The PDK used here is IHP SG13G2 with a modified .lib file: the timing, capacitance and power values were changed, while the .lef, .gds and wire RC files are unchanged. All results below are for the modified .lib, and differ from what the original PDK gives.

$ cat config.mk
export PLATFORM = ihp-sg13g2
export DESIGN_NAME = fetch_stage
export DESIGN_NICKNAME = d
export VERILOG_FILES = /design/src/rtl/fetch_stage.sv
export SDC_FILE = /design/constraint.sdc
export NUM_CORES = 1
export LEC_CHECK = 0
export BUFFER_PORTS_ARGS = -buffer_cell sg13g2_buf_2
export CORE_MARGIN = 20
export CORE_UTILIZATION = 53
export DETAILED_ROUTE_END_ITERATION = 8
export HOLD_SLACK_MARGIN = 0.12
export LIB_FILES = /design/modified/sg13g2_stdcell_typ_1p20V_25C.lib
export PLACE_DENSITY = 0.89
export SETUP_SLACK_MARGIN = 0.2
export SLEW_MARGIN = 20
export SYNTH_ARGS = -nofsm -noshare
export SYNTH_HDL_FRONTEND = slang
export SYNTH_SLANG_ARGS = --single-unit
$ cat constraint.sdc
create_clock -name clk -period 1.77 [get_ports clk]
set_input_delay 0.354 -clock clk [delete_from_list [all_inputs] [get_ports clk]]
set_output_delay 0.354 -clock clk [all_outputs]
set_load 0.02 [all_outputs]
$ cat src/rtl/fetch_stage.sv
// ---------------------------------------------------------------------------
// fetch_stage
//   Instruction fetch front end between the instruction memory port and the
//   decode input. It walks a sequential fetch PC and issues pipelined requests
//   to imem. In-order responses of any latency are buffered as {pc, instr} in a
//   small prefetch FIFO that feeds decode. A redirect (taken branch/jump)
//   flushes the FIFO, retargets both PCs and arranges for responses that are
//   still in flight to be thrown away when they return.
//
//   Handshake rule used on every valid/ready pair in this block: a transfer
//   happens on a rising edge where valid && ready are both high. A source
//   holding valid keeps its payload stable until the transfer happens, except
//   that a redirect or reset may withdraw an imem request.
//
// Ports
//   clk, rst           clock; synchronous active-high reset
//   redirect_valid/pc  fetch redirect request and target (pc[1:0] ignored)
//   imem_req_*         request channel to instruction memory (valid/ready/addr)
//   imem_resp_*        in-order response channel from instruction memory
//   instr_valid/ready  instruction channel to decode
//   instr, instr_pc    FIFO head word and its address (0 when not valid)
//   fifo_count         current prefetch FIFO occupancy
// ---------------------------------------------------------------------------
module fetch_stage #(
  parameter logic [31:0] RESET_PC        = 32'h0000_0000,
  parameter int          FIFO_DEPTH      = 4,
  parameter int          MAX_OUTSTANDING = 2
) (
  input  logic                          clk,
  input  logic                          rst,
  input  logic                          redirect_valid,
  input  logic [31:0]                   redirect_pc,
  output logic                          imem_req_valid,
  input  logic                          imem_req_ready,
  output logic [31:0]                   imem_req_addr,
  input  logic                          imem_resp_valid,
  input  logic [31:0]                   imem_resp_data,
  output logic                          instr_valid,
  input  logic                          instr_ready,
  output logic [31:0]                   instr,
  output logic [31:0]                   instr_pc,
  output logic [$clog2(FIFO_DEPTH):0]   fifo_count
);

  localparam int PTR_W = $clog2(FIFO_DEPTH);
  localparam int CNT_W = PTR_W + 1;
  localparam int OUT_W = $clog2(MAX_OUTSTANDING + 1);

  // Architectural state
  logic [31:0]      r_fetch_pc;      // address of the next request to issue
  logic [31:0]      r_resp_pc;       // address belonging to the next live response
  logic [31:0]      r_fifo_pc    [FIFO_DEPTH];
  logic [31:0]      r_fifo_instr [FIFO_DEPTH];
  logic [PTR_W-1:0] r_wr_ptr;
  logic [PTR_W-1:0] r_rd_ptr;
  logic [CNT_W-1:0] r_count;
  logic [OUT_W-1:0] r_outstanding;   // requests accepted by imem, not yet answered
  logic [OUT_W-1:0] r_drop_cnt;      // of those, how many belong to a dead path

  // Datapath / control wires
  logic [31:0]      w_redirect_target;
  logic [31:0]      w_live_slots;
  logic             w_credit_ok;
  logic             w_req_valid;
  logic             w_issue;
  logic             w_resp_take;
  logic             w_push;
  logic             w_head_valid;
  logic             w_pop;

  // Masking rather than slicing keeps the whole redirect_pc bus in use.
  assign w_redirect_target = redirect_pc & 32'hFFFF_FFFC;

  // Slots that will eventually be occupied: entries already buffered plus
  // live (non-dropped) requests still in flight. Issuing only while this is
  // below the depth means every live response is guaranteed a FIFO slot, so
  // the response channel never needs back-pressure.
  assign w_live_slots = 32'(r_count) + 32'(r_outstanding) - 32'(r_drop_cnt);
  assign w_credit_ok  = (32'(r_outstanding) < 32'(MAX_OUTSTANDING)) &&
                        (w_live_slots < 32'(FIFO_DEPTH));

  // No request in a redirect cycle: fetch_pc is about to change under it.
  assign w_req_valid = !rst && !redirect_valid && w_credit_ok;
  assign w_issue     = w_req_valid && imem_req_ready;

  // A response with nothing outstanding is a protocol error and is ignored.
  assign w_resp_take = !rst && imem_resp_valid && (r_outstanding != '0);

  // A response is buffered only if it belongs to the current path and no
  // redirect is killing the FIFO this very cycle.
  assign w_push = w_resp_take && (r_drop_cnt == '0) && !redirect_valid;

  assign w_head_valid = !rst && (r_count != '0);
  assign w_pop        = w_head_valid && instr_ready;

  // Outputs
  assign imem_req_valid = w_req_valid;
  assign imem_req_addr  = r_fetch_pc;
  assign instr_valid    = w_head_valid;
  assign instr          = w_head_valid ? r_fifo_instr[r_rd_ptr] : 32'h0;
  assign instr_pc       = w_head_valid ? r_fifo_pc[r_rd_ptr]    : 32'h0;
  assign fifo_count     = rst ? '0 : r_count;

  // Control state
  always_ff @(posedge clk) begin
    if (rst) begin
      r_fetch_pc    <= RESET_PC;
      r_resp_pc     <= RESET_PC;
      r_wr_ptr      <= '0;
      r_rd_ptr      <= '0;
      r_count       <= '0;
      r_outstanding <= '0;
      r_drop_cnt    <= '0;
    end else begin
      if (redirect_valid) begin
        r_fetch_pc <= w_redirect_target;
        r_resp_pc  <= w_redirect_target;
        r_wr_ptr   <= '0;
        r_rd_ptr   <= '0;
        r_count    <= '0;
        // Everything still in flight after this edge is from the old path.
        // A response arriving right now is already consumed (and discarded).
        r_drop_cnt <= w_resp_take ? (r_outstanding - OUT_W'(1)) : r_outstanding;
      end else begin
        if (w_issue) begin
          r_fetch_pc <= r_fetch_pc + 32'd4;
        end
        if (w_push) begin
          r_resp_pc <= r_resp_pc + 32'd4;
          r_wr_ptr  <= r_wr_ptr + PTR_W'(1);
        end
        if (w_pop) begin
          r_rd_ptr <= r_rd_ptr + PTR_W'(1);
        end
        if (w_push && !w_pop) begin
          r_count <= r_count + CNT_W'(1);
        end else if (w_pop && !w_push) begin
          r_count <= r_count - CNT_W'(1);
        end
        if (w_resp_take && (r_drop_cnt != '0)) begin
          r_drop_cnt <= r_drop_cnt - OUT_W'(1);
        end
      end

      // w_issue is already 0 in a redirect cycle, so this covers both cases.
      if (w_issue && !w_resp_take) begin
        r_outstanding <= r_outstanding + OUT_W'(1);
      end else if (w_resp_take && !w_issue) begin
        r_outstanding <= r_outstanding - OUT_W'(1);
      end
    end
  end

  // FIFO storage. Data needs no reset: occupancy alone decides validity.
  // When full, a push and a pop in the same cycle hit the same slot; the head
  // is read combinationally before the edge, so the overwrite is safe.
  always_ff @(posedge clk) begin
    if (w_push) begin
      r_fifo_pc[r_wr_ptr]    <= r_resp_pc;
      r_fifo_instr[r_wr_ptr] <= imem_resp_data;
    end
  end

endmodule

$ cat ihp-sg13g2_excerpts/config.mk
# From ihp-sg13g2/config.mk (excerpt)
# A value set with ?= is a default, which the design's own settings replace.
export DONT_USE_CELLS += \
sg13g2_lgcp_1 \
sg13g2_sighold \
sg13g2_slgcp_1 \
sg13g2_dfrbp_2
export CORE_MARGIN ?= 17.5
export PLACE_DENSITY ?= 0.65
export MIN_ROUTING_LAYER    ?= Metal2
export MAX_ROUTING_LAYER    ?= Metal5
$ cat ihp-sg13g2_excerpts/tech.lef
# From ihp-sg13g2/lef/sg13g2_tech.lef (excerpt)
LAYER Metal2
  TYPE ROUTING ;
  DIRECTION VERTICAL ;
  PITCH 0.48 ;
  WIDTH 0.20 ;
END Metal2
LAYER Metal3
  TYPE ROUTING ;
  DIRECTION HORIZONTAL ;
  PITCH 0.42 ;
  WIDTH 0.20 ;
END Metal3
LAYER Metal4
  TYPE ROUTING ;
  DIRECTION VERTICAL ;
  PITCH 0.48 ;
  WIDTH 0.20 ;
END Metal4
LAYER Metal5
  TYPE ROUTING ;
  DIRECTION HORIZONTAL ;
  PITCH 0.42 ;
  WIDTH 0.20 ;
END Metal5
# From ihp-sg13g2/lef/sg13g2_stdcell.lef (excerpt)
SITE CoreSite
  CLASS CORE ;
  SIZE 0.48 BY 3.78 ;
END CoreSite
$ cat ihp-sg13g2_excerpts/setRC.tcl
# From ihp-sg13g2/setRC.tcl (excerpt)
# kohm/um and pF/um, for estimates until the routed wires are extracted.
set_layer_rc -layer Metal2 -resistance 2.53519E-03 -capacitance 1.69121E-04
set_layer_rc -layer Metal3 -resistance 1.54329E-03 -capacitance 1.82832E-04
set_layer_rc -layer Metal4 -resistance 6.31424E-04 -capacitance 1.66454E-04
set_layer_rc -layer Metal5 -resistance 6.84051E-04 -capacitance 8.57431E-05
set_wire_rc -signal -resistance 2.07259E-03 -capacitance 1.73072E-04
set_wire_rc -clock -resistance 2.48603E-03 -capacitance 1.44812E-04
$ cat ihp-sg13g2_excerpts/modified/cells.lib
/* modified .lib (not the original values) */
/* An excerpt, not the whole library; the values are the modified ones that the flow read. Cells:
   for some kinds of gate, the type with the most total area after synthesis. Some cells of the
   worst setup path after synthesis are included. Some of that path's arcs have their delay table,
   with only the index points near the path's slews and loads. Further tables are examples, with
   their first few index points only. Other cells, attributes and tables are omitted. */
/* /design/modified/sg13g2_stdcell_typ_1p20V_25C.lib (modified) */
library (sg13g2_stdcell_typ_1p20V_25C) {
  delay_model : table_lookup;
  capacitive_load_unit (1,pf);
  leakage_power_unit : "1pW";
  time_unit : "1ns";
  voltage_unit : "1V";
  nom_voltage : 1.2;
  power_lut_template (POWER_7x7ds1) {
    variable_1 : input_transition_time;
    variable_2 : total_output_net_capacitance;
  }
  lu_table_template (TIMING_DELAY_7x7ds1) {
    variable_1 : input_net_transition;
    variable_2 : total_output_net_capacitance;
  }
  power_lut_template (passive_POWER_7x1ds1) {
    variable_1 : input_transition_time;
  }
  cell (sg13g2_a21oi_1) {
    area : 9.072;
    cell_leakage_power : 184.308;
    pin (Y) {
      direction : "output";
      function : "!((A1*A2)+B1)";
      timing () {
        related_pin : "A1";
        timing_sense : negative_unate;
        timing_type : combinational;
        cell_rise (TIMING_DELAY_7x7ds1) {
          index_1 ("0.0186, 0.0966");
          index_2 ("0.001, 0.0234");
          values ( \
            "0.0727108, 0.27699", \
            "0.112604, 0.327301" \
          );
        }
      }
    }
    pin (A1) {
      direction : "input";
      capacitance : 0.00328517;
    }
    pin (A2) {
      direction : "input";
      capacitance : 0.00332394;
    }
    pin (B1) {
      direction : "input";
      capacitance : 0.00313734;
    }
  }
  cell (sg13g2_and2_1) {
    area : 9.072;
    cell_leakage_power : 280.724;
    pin (X) {
      direction : "output";
      function : "(A*B)";
      timing () {
        related_pin : "A";
        timing_sense : positive_unate;
        timing_type : combinational;
        cell_rise (TIMING_DELAY_7x7ds1) {
          index_1 ("0.0966, 0.174, 0.3294");
          index_2 ("0.001, 0.0234");
          values ( \
            "0.128033, 0.218719", \
            "0.155494, 0.247254", \
            "0.194306, 0.289857" \
          );
        }
      }
      internal_power () {
        related_pin : "B";
        rise_power (POWER_7x7ds1) {
          index_1 ("0.0186, 0.0966, 0.174");
          index_2 ("0.001, 0.0234, 0.039");
          values ( \
            "0.00977392, 0.0102773, 0.0102803", \
            "0.00946556, 0.0099162, 0.0100367", \
            "0.00940939, 0.00978503, 0.00982851" \
          );
        }
      }
    }
    pin (A) {
      direction : "input";
      capacitance : 0.00231373;
    }
    pin (B) {
      direction : "input";
      capacitance : 0.00230787;
    }
  }
  cell (sg13g2_buf_1) {
    area : 7.2576;
    cell_leakage_power : 196.364;
    pin (X) {
      direction : "output";
      function : "A";
      timing () {
        related_pin : "A";
        timing_sense : positive_unate;
        timing_type : combinational;
        cell_rise (TIMING_DELAY_7x7ds1) {
          index_1 ("0.0186, 0.0966, 0.174, 0.3294");
          index_2 ("0.001, 0.0234, 0.039, 0.0648");
          values ( \
            "0.055168, 0.128, 0.176369, 0.256209", \
            "0.0921015, 0.165643, 0.214091, 0.293806", \
            "0.115205, 0.189565, 0.237921, 0.31777", \
            "0.147528, 0.225001, 0.273266, 0.352755" \
          );
        }
      }
    }
    pin (A) {
      direction : "input";
      capacitance : 0.00230866;
    }
  }
  cell (sg13g2_buf_2) {
    area : 9.072;
    pin (X) {
      direction : "output";
      function : "A";
      timing () {
        related_pin : "A";
        timing_sense : positive_unate;
        timing_type : combinational;
        cell_fall (TIMING_DELAY_7x7ds1) {
          index_1 ("0.0186, 0.0966");
          index_2 ("0.001, 0.0468, 0.078");
          values ( \
            "0.0677629, 0.13605, 0.175054", \
            "0.108035, 0.177765, 0.216863" \
          );
        }
      }
    }
    pin (A) {
      direction : "input";
      capacitance : 0.00267165;
    }
  }
  cell (sg13g2_dfrbpq_1) {
    area : 48.9888;
    cell_leakage_power : 479.885;
    pin (Q) {
      direction : "output";
      function : "IQ";
      timing () {
        related_pin : "CLK";
        timing_sense : non_unate;
        timing_type : rising_edge;
        cell_rise (TIMING_DELAY_7x7ds1) {
          index_1 ("0.0186, 0.0966");
          index_2 ("0.001, 0.0234, 0.039");
          values ( \
            "0.189138, 0.268083, 0.320495", \
            "0.234598, 0.314239, 0.366792" \
          );
        }
      }
    }
    pin (CLK) {
      direction : "input";
      capacitance : 0.00238192;
      internal_power () {
        rise_power (passive_POWER_7x1ds1) {
          index_1 ("0.0186, 0.0966, 0.174");
          values ( \
            "0.0208785, 0.0201483, 0.0201982" \
          );
        }
      }
    }
    pin (D) {
      direction : "input";
      capacitance : 0.00122087;
    }
    pin (RESET_B) {
      direction : "input";
      capacitance : 0.00437453;
    }
    ff (IQ,IQN) {
      clear : "RESET_B'";
      clocked_on : "CLK";
      next_state : "D";
    }
  }
  cell (sg13g2_inv_1) {
    area : 5.4432;
    cell_leakage_power : 69.3035;
    pin (Y) {
      direction : "output";
      function : "!(A)";
      timing () {
        related_pin : "A";
        timing_sense : negative_unate;
        timing_type : combinational;
        cell_rise (TIMING_DELAY_7x7ds1) {
          index_1 ("0.0186, 0.0966");
          index_2 ("0.001, 0.0234");
          values ( \
            "0.0183026, 0.0755582", \
            "0.0354517, 0.113367" \
          );
        }
      }
    }
    pin (A) {
      direction : "input";
      capacitance : 0.00223661;
    }
  }
  cell (sg13g2_mux2_1) {
    area : 18.144;
    cell_leakage_power : 485.288;
    pin (X) {
      direction : "output";
      function : "(!S*A0)+(S*A1)";
      timing () {
        related_pin : "A0";
        timing_sense : positive_unate;
        timing_type : combinational;
        cell_rise (TIMING_DELAY_7x7ds1) {
          index_1 ("0.0186, 0.0966");
          index_2 ("0.001, 0.0234, 0.039");
          values ( \
            "0.0956479, 0.181146, 0.234887", \
            "0.138643, 0.224544, 0.278402" \
          );
        }
      }
      internal_power () {
        related_pin : "S";
        rise_power (POWER_7x7ds1) {
          index_1 ("0.0186, 0.0966, 0.174");
          index_2 ("0.001, 0.0234");
          values ( \
            "0.0157028, 0.0163613", \
            "0.0155448, 0.0161698", \
            "0.0154908, 0.0159934" \
          );
        }
      }
    }
    pin (A0) {
      direction : "input";
      capacitance : 0.00239127;
    }
    pin (A1) {
      direction : "input";
      capacitance : 0.00248076;
    }
    pin (S) {
      direction : "input";
      capacitance : 0.00434327;
    }
  }
  cell (sg13g2_nand2_1) {
    area : 7.2576;
    cell_leakage_power : 77.9958;
    pin (Y) {
      direction : "output";
      function : "!(A*B)";
      timing () {
        related_pin : "A";
        timing_sense : negative_unate;
        timing_type : combinational;
        cell_rise (TIMING_DELAY_7x7ds1) {
          index_1 ("0.0186, 0.0966");
          index_2 ("0.001, 0.0234");
          values ( \
            "0.0211277, 0.0807801", \
            "0.0406462, 0.120447" \
          );
        }
      }
    }
    pin (A) {
      direction : "input";
      capacitance : 0.00285707;
    }
    pin (B) {
      direction : "input";
      capacitance : 0.00294834;
    }
  }
  cell (sg13g2_nor2_1) {
    area : 7.2576;
    cell_leakage_power : 173.31;
    pin (Y) {
      direction : "output";
      function : "!(A+B)";
    }
    pin (A) {
      direction : "input";
      capacitance : 0.0022501;
    }
    pin (B) {
      direction : "input";
      capacitance : 0.0021601;
    }
  }
  cell (sg13g2_nor2b_1) {
    area : 9.072;
    pin (Y) {
      direction : "output";
      function : "!(A+!B_N)";
      timing () {
        related_pin : "A";
        timing_sense : negative_unate;
        timing_type : combinational;
        cell_rise (TIMING_DELAY_7x7ds1) {
          index_1 ("0.0186, 0.0966");
          index_2 ("0.001, 0.0234");
          values ( \
            "0.0314366, 0.149598", \
            "0.0518461, 0.18099" \
          );
        }
      }
    }
    pin (A) {
      direction : "input";
      capacitance : 0.00216338;
    }
    pin (B_N) {
      direction : "input";
      capacitance : 0.00167679;
    }
  }
  cell (sg13g2_o21ai_1) {
    area : 9.072;
    cell_leakage_power : 188.694;
    pin (Y) {
      direction : "output";
      function : "!((A1+A2)*B1)";
      timing () {
        related_pin : "A1";
        timing_sense : negative_unate;
        timing_type : combinational;
        cell_rise (TIMING_DELAY_7x7ds1) {
          index_1 ("0.0186, 0.0966");
          index_2 ("0.001, 0.0234, 0.039");
          values ( \
            "0.0735256, 0.24599, 0.364082", \
            "0.104883, 0.281635, 0.400039" \
          );
        }
      }
    }
    pin (A1) {
      direction : "input";
      capacitance : 0.00313554;
    }
    pin (A2) {
      direction : "input";
      capacitance : 0.00310676;
    }
    pin (B1) {
      direction : "input";
      capacitance : 0.00298496;
    }
  }
  cell (sg13g2_or2_1) {
    area : 9.072;
    cell_leakage_power : 203.364;
    pin (X) {
      direction : "output";
      function : "(A+B)";
    }
    pin (A) {
      direction : "input";
      capacitance : 0.00261688;
    }
    pin (B) {
      direction : "input";
      capacitance : 0.00243495;
    }
  }
  cell (sg13g2_or3_1) {
    area : 12.7008;
    pin (X) {
      direction : "output";
      function : "(A+B+C)";
      timing () {
        related_pin : "C";
        timing_sense : positive_unate;
        timing_type : combinational;
        cell_rise (TIMING_DELAY_7x7ds1) {
          index_1 ("0.174, 0.3294, 0.6408");
          index_2 ("0.001, 0.0234");
          values ( \
            "0.121191, 0.192806", \
            "0.154855, 0.230148", \
            "0.201456, 0.285248" \
          );
        }
      }
    }
    pin (A) {
      direction : "input";
      capacitance : 0.00274988;
    }
    pin (B) {
      direction : "input";
      capacitance : 0.00267929;
    }
    pin (C) {
      direction : "input";
      capacitance : 0.00254726;
    }
  }
  cell (sg13g2_tiehi) {
    area : 7.2576;
    cell_leakage_power : 85.9378;
    pin (L_HI) {
      direction : "output";
      function : "1";
    }
  }
  cell (sg13g2_xnor2_1) {
    area : 14.5152;
    cell_leakage_power : 383.691;
    pin (Y) {
      direction : "output";
      function : "!(A^B)";
      timing () {
        related_pin : "A";
        timing_sense : non_unate;
        timing_type : combinational;
        cell_rise (TIMING_DELAY_7x7ds1) {
          index_1 ("0.0186, 0.0966");
          index_2 ("0.001, 0.0234");
          values ( \
            "0.0489565, 0.167773", \
            "0.073744, 0.196725" \
          );
        }
      }
    }
    pin (A) {
      direction : "input";
      capacitance : 0.00612775;
    }
    pin (B) {
      direction : "input";
      capacitance : 0.00554626;
    }
  }
}
(results with the modified .lib)
After elaboration in Yosys (flattened, before gate mapping)
Memories as Yosys holds them, arrays and structs flattened. A register that Yosys moved wholly into a read port is not among the register bits.
Cells that the tools add are included.
- $add $sub $neg: 11
- $lt $le $gt $ge: 2
- mux-type cells: 20
- reductions and logical operators: 31
- operator list (operator ; count):
    32-bit 2-to-1 mux ; 6
    32-bit by 3-bit adder with 32-bit output (second input constant) ; 2
    32-bit by 3-bit less-than comparator with 1-bit output (second input constant) ; 1
    2-bit 2-to-1 mux ; 9
    1-bit logical AND ; 15
    2-bit nonzero test ; 7
    3-bit 2-to-1 mux ; 3
    2-bit by 1-bit adder with 2-bit output (second input constant) ; 3
    1-bit zero test ; 6
    4-bit by 2-bit subtractor with 5-bit output ; 1
    3-bit by 2-bit adder with 4-bit output ; 1
    2-bit by 1-bit subtractor with 2-bit output (second input constant) ; 2
    3-bit by 1-bit adder with 3-bit output (second input constant) ; 1
    3-bit nonzero test ; 1
    3-bit by 1-bit subtractor with 3-bit output (second input constant) ; 1
    2-bit zero test ; 1
    2-bit less-than comparator (second input constant) ; 1
    1-bit 2-to-1 mux ; 2
    2-bit OR reduction ; 1
- register bits after elaboration: 75
- memory bits (writable): 256
- input port bits: 70
- output and inout bits: 101
- logic and storage cells: 75
- memories: 2
- memories (memory ; depth ; bits a word ; rd ports ; clocked after memory_dff ; wr ports ; RTL line ; text):
    r_fifo_instr ; 4 ; 32 ; 1 ; 1 ; 1 ; 53 ; logic [31:0] r_fifo_instr [FIFO_DEPTH];
    r_fifo_pc ; 4 ; 32 ; 1 ; 1 ; 1 ; 52 ; logic [31:0] r_fifo_pc [FIFO_DEPTH];

Longest topological paths before layout
- word-level depth: 10
- mapped depth: 11
- gate-level depth less buffers: 7

Worst setup path before layout
OpenSTA, ideal clock, no wires.
- kind: input to output
- start: in rst
- end: out instr_pc[22]
- data arrival time: 1414 ps
- data required time: 1416 ps
- slack: 2 ps
- cell stages on the path: 7
- path buffers: 4
- path through: buf_2 -> nor2b_1 -> or3_1 -> buf_1 -> buf_1 -> buf_1 -> and2_1
- longest elaborated chain between the ends: 3
- ends and longest elaborated chain (element ; RTL line ; text):
    start, declared ; 30 ; input logic rst,
    1-bit zero test ; 93 ; assign w_head_valid = !rst && (r_count != '0);
    1-bit logical AND ; 93 ;
    net instr_valid ; 38 ; output logic instr_valid,
    32-bit 2-to-1 mux ; 101 ; assign instr_pc = w_head_valid ? r_fifo_pc[r_rd_ptr] : 32'h0;
    end, declared ; 41 ; output logic [31:0] instr_pc,
The timed path passes the listed nets, and every way through them passes these cells.

Worst setup path in the final report
- start: reg r_count[0]
- end: reg r_fetch_pc[9] (netlist: imem_req_addr[9])
- longest elaborated chain between the ends: 7
- ends and longest elaborated chain (element ; RTL line ; text):
    start, declared ; 56 ; logic [CNT_W-1:0] r_count;
    start signal, assigned ; 136 ; r_count <= r_count + CNT_W'(1);
    start signal, assigned ; 138 ; r_count <= r_count - CNT_W'(1);
    3-bit by 2-bit adder with 4-bit output ; 78 ; assign w_live_slots = 32'(r_count) + 32'(r_outstanding) - 32'(r_drop_cnt);
    4-bit by 2-bit subtractor with 5-bit output ; 78 ;
    32-bit by 3-bit less-than comparator with 1-bit output ; 80 ; (w_live_slots < 32'(FIFO_DEPTH));
    1-bit logical AND ; 79 ; assign w_credit_ok = (32'(r_outstanding) < 32'(MAX_OUTSTANDING)) &&
    1-bit logical AND ; 83 ; assign w_req_valid = !rst && !redirect_valid && w_credit_ok;
    1-bit logical AND ; 84 ; assign w_issue = w_req_valid && imem_req_ready;
    2-bit nonzero test (no line) ; n/a ;
    end signal, assigned ; 116 ; r_fetch_pc <= w_redirect_target;
    end signal, assigned ; 126 ; r_fetch_pc <= r_fetch_pc + 32'd4;
    end, declared ; 50 ; logic [31:0] r_fetch_pc;
Every way passes these cells.
A chain may end at the register's enable or synchronous reset.

The excerpt's cells in the synthesized netlist
- cells by type (library cell ; count ; area of all instances (µm²)):
    dfrbpq_1 ; 321 ; 15725.4
    mux2_1 ; 240 ; 4354.6
    and2_1 ; 79 ; 716.7
    a21oi_1 ; 68 ; 616.9
    nand2_1 ; 76 ; 551.6
    xnor2_1 ; 34 ; 493.5
    o21ai_1 ; 53 ; 480.8
    buf_1 ; 60 ; 435.5
    buf_2 ; 46 ; 417.3
    nor2_1 ; 41 ; 297.6
    inv_1 ; 30 ; 163.3
    nor2b_1 ; 17 ; 154.2
    or2_1 ; 4 ; 36.3
    or3_1 ; 2 ; 25.4
    tiehi ; 1 ; 7.3
    types not in the excerpt (24) ; 215 ; 4277.8
    all cells ; 1287 ; 28754.0

Cell delays on the worst setup path before layout
OpenSTA, ideal clock, no wires.
- kind: input to output
- input arrival: 0.3540 ns
- arcs (library cell ; timing arc ; transitions ; input transition (ns) ; load (pF) ; cell delay (ns)):
    buf_2 ; A->X ; fall->fall ; 0.0000 ; 0.0255 ; 0.0946
    nor2b_1 ; A->Y ; fall->rise ; 0.0564 ; 0.0226 ; 0.1607
    or3_1 ; C->X ; rise->rise ; 0.1807 ; 0.0023 ; 0.1269
    buf_1 ; A->X ; rise->rise ; 0.0289 ; 0.0054 ; 0.0744
    buf_1 ; A->X ; rise->rise ; 0.0363 ; 0.0240 ; 0.1385
    buf_1 ; A->X ; rise->rise ; 0.1180 ; 0.0408 ; 0.2264
    and2_1 ; A->X ; rise->rise ; 0.1935 ; 0.0200 ; 0.2386
- data arrival time: 1.4140 ns
- data required time: 1.4160 ns
- slack: 0.0020 ns

(results with the modified .lib)
==> results.json <==
{
  "r2r_setup_slack_ns": -0.18,
  "fin_tns_setup_ns": -7.09,
  "wl_um": 73500,
  "timing.hold.ws_ns": 0.193,
  "n_fill_cell": 1697,
  "row_count": 60,
  "drive_above_1_share_pct": 26.3,
  "clk_latency_ns": 0.38,
  "grt_pass1_wl_um": 97500,
  "dp_slack_ns": -0.183,
  "cts_tree": "done",
  "highest_layer": "Metal5",
  "worstPathRequired_ns": 1.96,
  "syn_inst": 1287,
  "hold_path_class": "in -> reg",
  "status": "finished, violations left",
  "overflow": 0,
  "syn-cell-area_um2": 28800,
  "io_buffer_count": 164,
  "irDropWorstVdd_v": 0.0184,
  "final_util_pct": 76.8,
  "maxSlewViolCount": 0,
  "die_y_um": 273,
  "wl_metal4_um": 5170,
  "dpl_cell_area_um2": 33500,
  "power_mw": 27.9,
  "htree_levels": 3,
  "globalplace.congestion": 0.557,
  "cap_viol_max_count": 0,
  "grt_pass1_vias": 12500,
  "place_hpwl_um": 42200,
  "final_cells": 1980,
  "design_area_um2": 40500,
  "drtAntennaViolNets": 0,
  "drv_fanout": 0,
  "io_pins": 171,
  "root_buffer": "buf_8",
  "final_nets": 2043,
  "cp-start-kind": "register",
  "ys_types": 39,
  "coreArea_um2": 52700,
  "p_leak_nw": 1870,
  "die_area_um2": 74500,
  "cp-end-kind": "register",
  "wire_per_inst_um": 37.1,
  "critical_path_buf_inv_count": 2,
  "violations": "setup timing",
  "path_max_fanout": 7,
  "path_cells": "nand2b_2, a22oi_1, a21oi_2, o21ai_1, buf_2, nand2_2, buf_8, a221oi_1, a21oi_1",
  "ys_ff_latch": 321,
  "track_usage_pct": 11.4,
  "drt-initial-drc-count": 1144,
  "cts.sinks": 321,
  "clockBufferDepth": 3,
  "cpPeakStageDelay_ns": 0.24,
  "start_util_pct": 54.6,
  "metal2Wirelength_um": 40300,
  "antenna_cells": 0,
  "cts_buffers": 50,
  "tapCellCount": 0,
  "fin_crit_ns": 1.95,
  "crit_family": "compound AO/OA/AOI/OAI gates",
  "skew_ns": 0.0102,
  "crit_type": "reg -> reg",
  "hold_viol": 0,
  "area_growth_syn_to_layout_pct": 40.8,
  "max_freq_mhz": 513,
  "final-setup-viol-count": 144,
  "max_slew_margin_pct": 86.8,
  "worst_pin_slew_ns": 0.330,
  "worst_slack_ns": -0.178,
  "drcViolationCount": 0,
  "drtPass1Iterations": 5,
  "viasPerCell": 6.56,
  "wl_metal3_um": 28000,
  "antenna_found_initial": 0,
  "path_clk_slew_ns": 0.03,
  "yosysSeqAreaShare_pct": 54.7,
  "die_w_um": 273,
  "dp.cells": 1836,
  "power.density_nw_per_um2": 689,
  "grt_max_degree": 9,
  "syn_avg_cell_area_um2": 22.3,
  "ys.warnings.count": 1,
  "vias": 13000,
  "arrival_ns": 2.14,
  "slowest_stage": "dfrbpq_2",
  "rsz0062_at_grt": "yes",
  "post-route-period-util_pct": 110
}
## synth_stat cells, drive strengths merged
library cell | instances | area share (%)
dfrbpq | 321 | 55
mux2 | 241 | 15
buf | 122 | 4.3
and2 | 79 | 2.5
nand2 | 77 | 2.0
a21oi | 70 | 2.2
mux4 | 62 | 8.2
o21ai | 53 | 1.7
nor2 | 43 | 1.1
xnor2 | 34 | 1.7
inv | 30 | 0.57
nand3 | 26 | 0.82
nor3 | 20 | 0.63
nor2b | 17 | 0.54
a22oi | 15 | 0.57
nand4 | 15 | 0.57
nor4 | 13 | 0.61
xor2 | 12 | 0.61
nand2b | 9 | 0.30
and3 | 6 | 0.27
a221oi | 4 | 0.20
and4 | 4 | 0.20
or2 | 4 | 0.13
a21o | 3 | 0.13
or3 | 2 | 0.088
or4 | 2 | 0.10
nand3b | 1 | 0.044
tiehi | 1 | 0.025
tielo | 1 | 0.025
## sequential cells by signal, summed over array words and instances (netlist names), named ones only
name,flops
r_outstanding,2
r_count,3
r_fifo_pc,120
r_fifo_instr,128
r_resp_pc,30
r_wr_ptr,2
r_rd_ptr,2
r_drop_cnt,2
imem_req_addr,30
## power breakdown
group	internal, mW	switching (mW)
Clock	4.76	2.26
Sequential	19.4	0.167
Combinational	0.788	0.514
## metal layers
metal   global-route usage [%]  vias to the layer above
Metal5                       0                        -
Metal4                   0.285                       11
Metal3                    16.1                      726
Metal2                    30.6                     6316
Metal1                       -                     5935
## final timing paths
check | startpoint | end | cells after the start
setup / recovery | r_count[0] | imem_req_addr[9] | 9
hold / removal | redirect_pc[26] | r_resp_pc[26] | 3
setup reg to reg | r_count[0] | imem_req_addr[9] | 9
hold reg to reg | r_fifo_pc[3][28] | r_fifo_pc[3][28] | 2
## timing repair
item                       in CTS  in global routing
hold buffers                    0                  0
setup buffers                  52                 33
resized for setup             230                137
gates cloned                    0                  0
setup endpoints to repair     366                374
pin swaps                      58                 71
## final cells by class
class	instances	area (um2)	share of cell area, %
Clock buffer	59	2440	6.04
Inverter	30	178	0.439
Multi-Input combinational cell	812	12100	29.9
Sequential cell	321	15700	38.9
Tie cell	325	2360	5.83
Timing Repair Buffer	433	7660	18.9
## cell families after synthesis
group / share of synthesized area, %
XOR/XNOR: 2.32
AND/OR/NAND/NOR: 9.85
buffers and inverters: 4.84
multiplexers: 23.4
AO/OA/AOI/OAI: 4.82
other: 0.0505
flip-flops: 54.7
## layout by cell type (no fill, tap or decap), types with 26 or more instances in the layout
master	Yosys	final
mux2_1	240	240
buf_16	2	116
tiehi	1	321
dfrbpq_1	321	311
nand3_1	26	26
xnor2_1	34	34
a21oi_2	2	27
inv_1	30	28
and2_2	0	55
o21ai_1	53	53
buf_1	60	117
buf_8	9	110
nor2_1	41	31
a21oi_1	68	43
nand2_1	76	64
buf_2	46	140
mux4_1	62	62
## worst reg2reg max path, delay by kind of cell (launching register included)
family                 cells  stage delay, ns
AO/OA/AOI/OAI              5            1.02
AND/OR/NAND/NOR            2            0.21
buffers and inverters      2            0.30
flip-flops                 1            0.24
No activity file was read; power rests on OpenSTA's default activity.
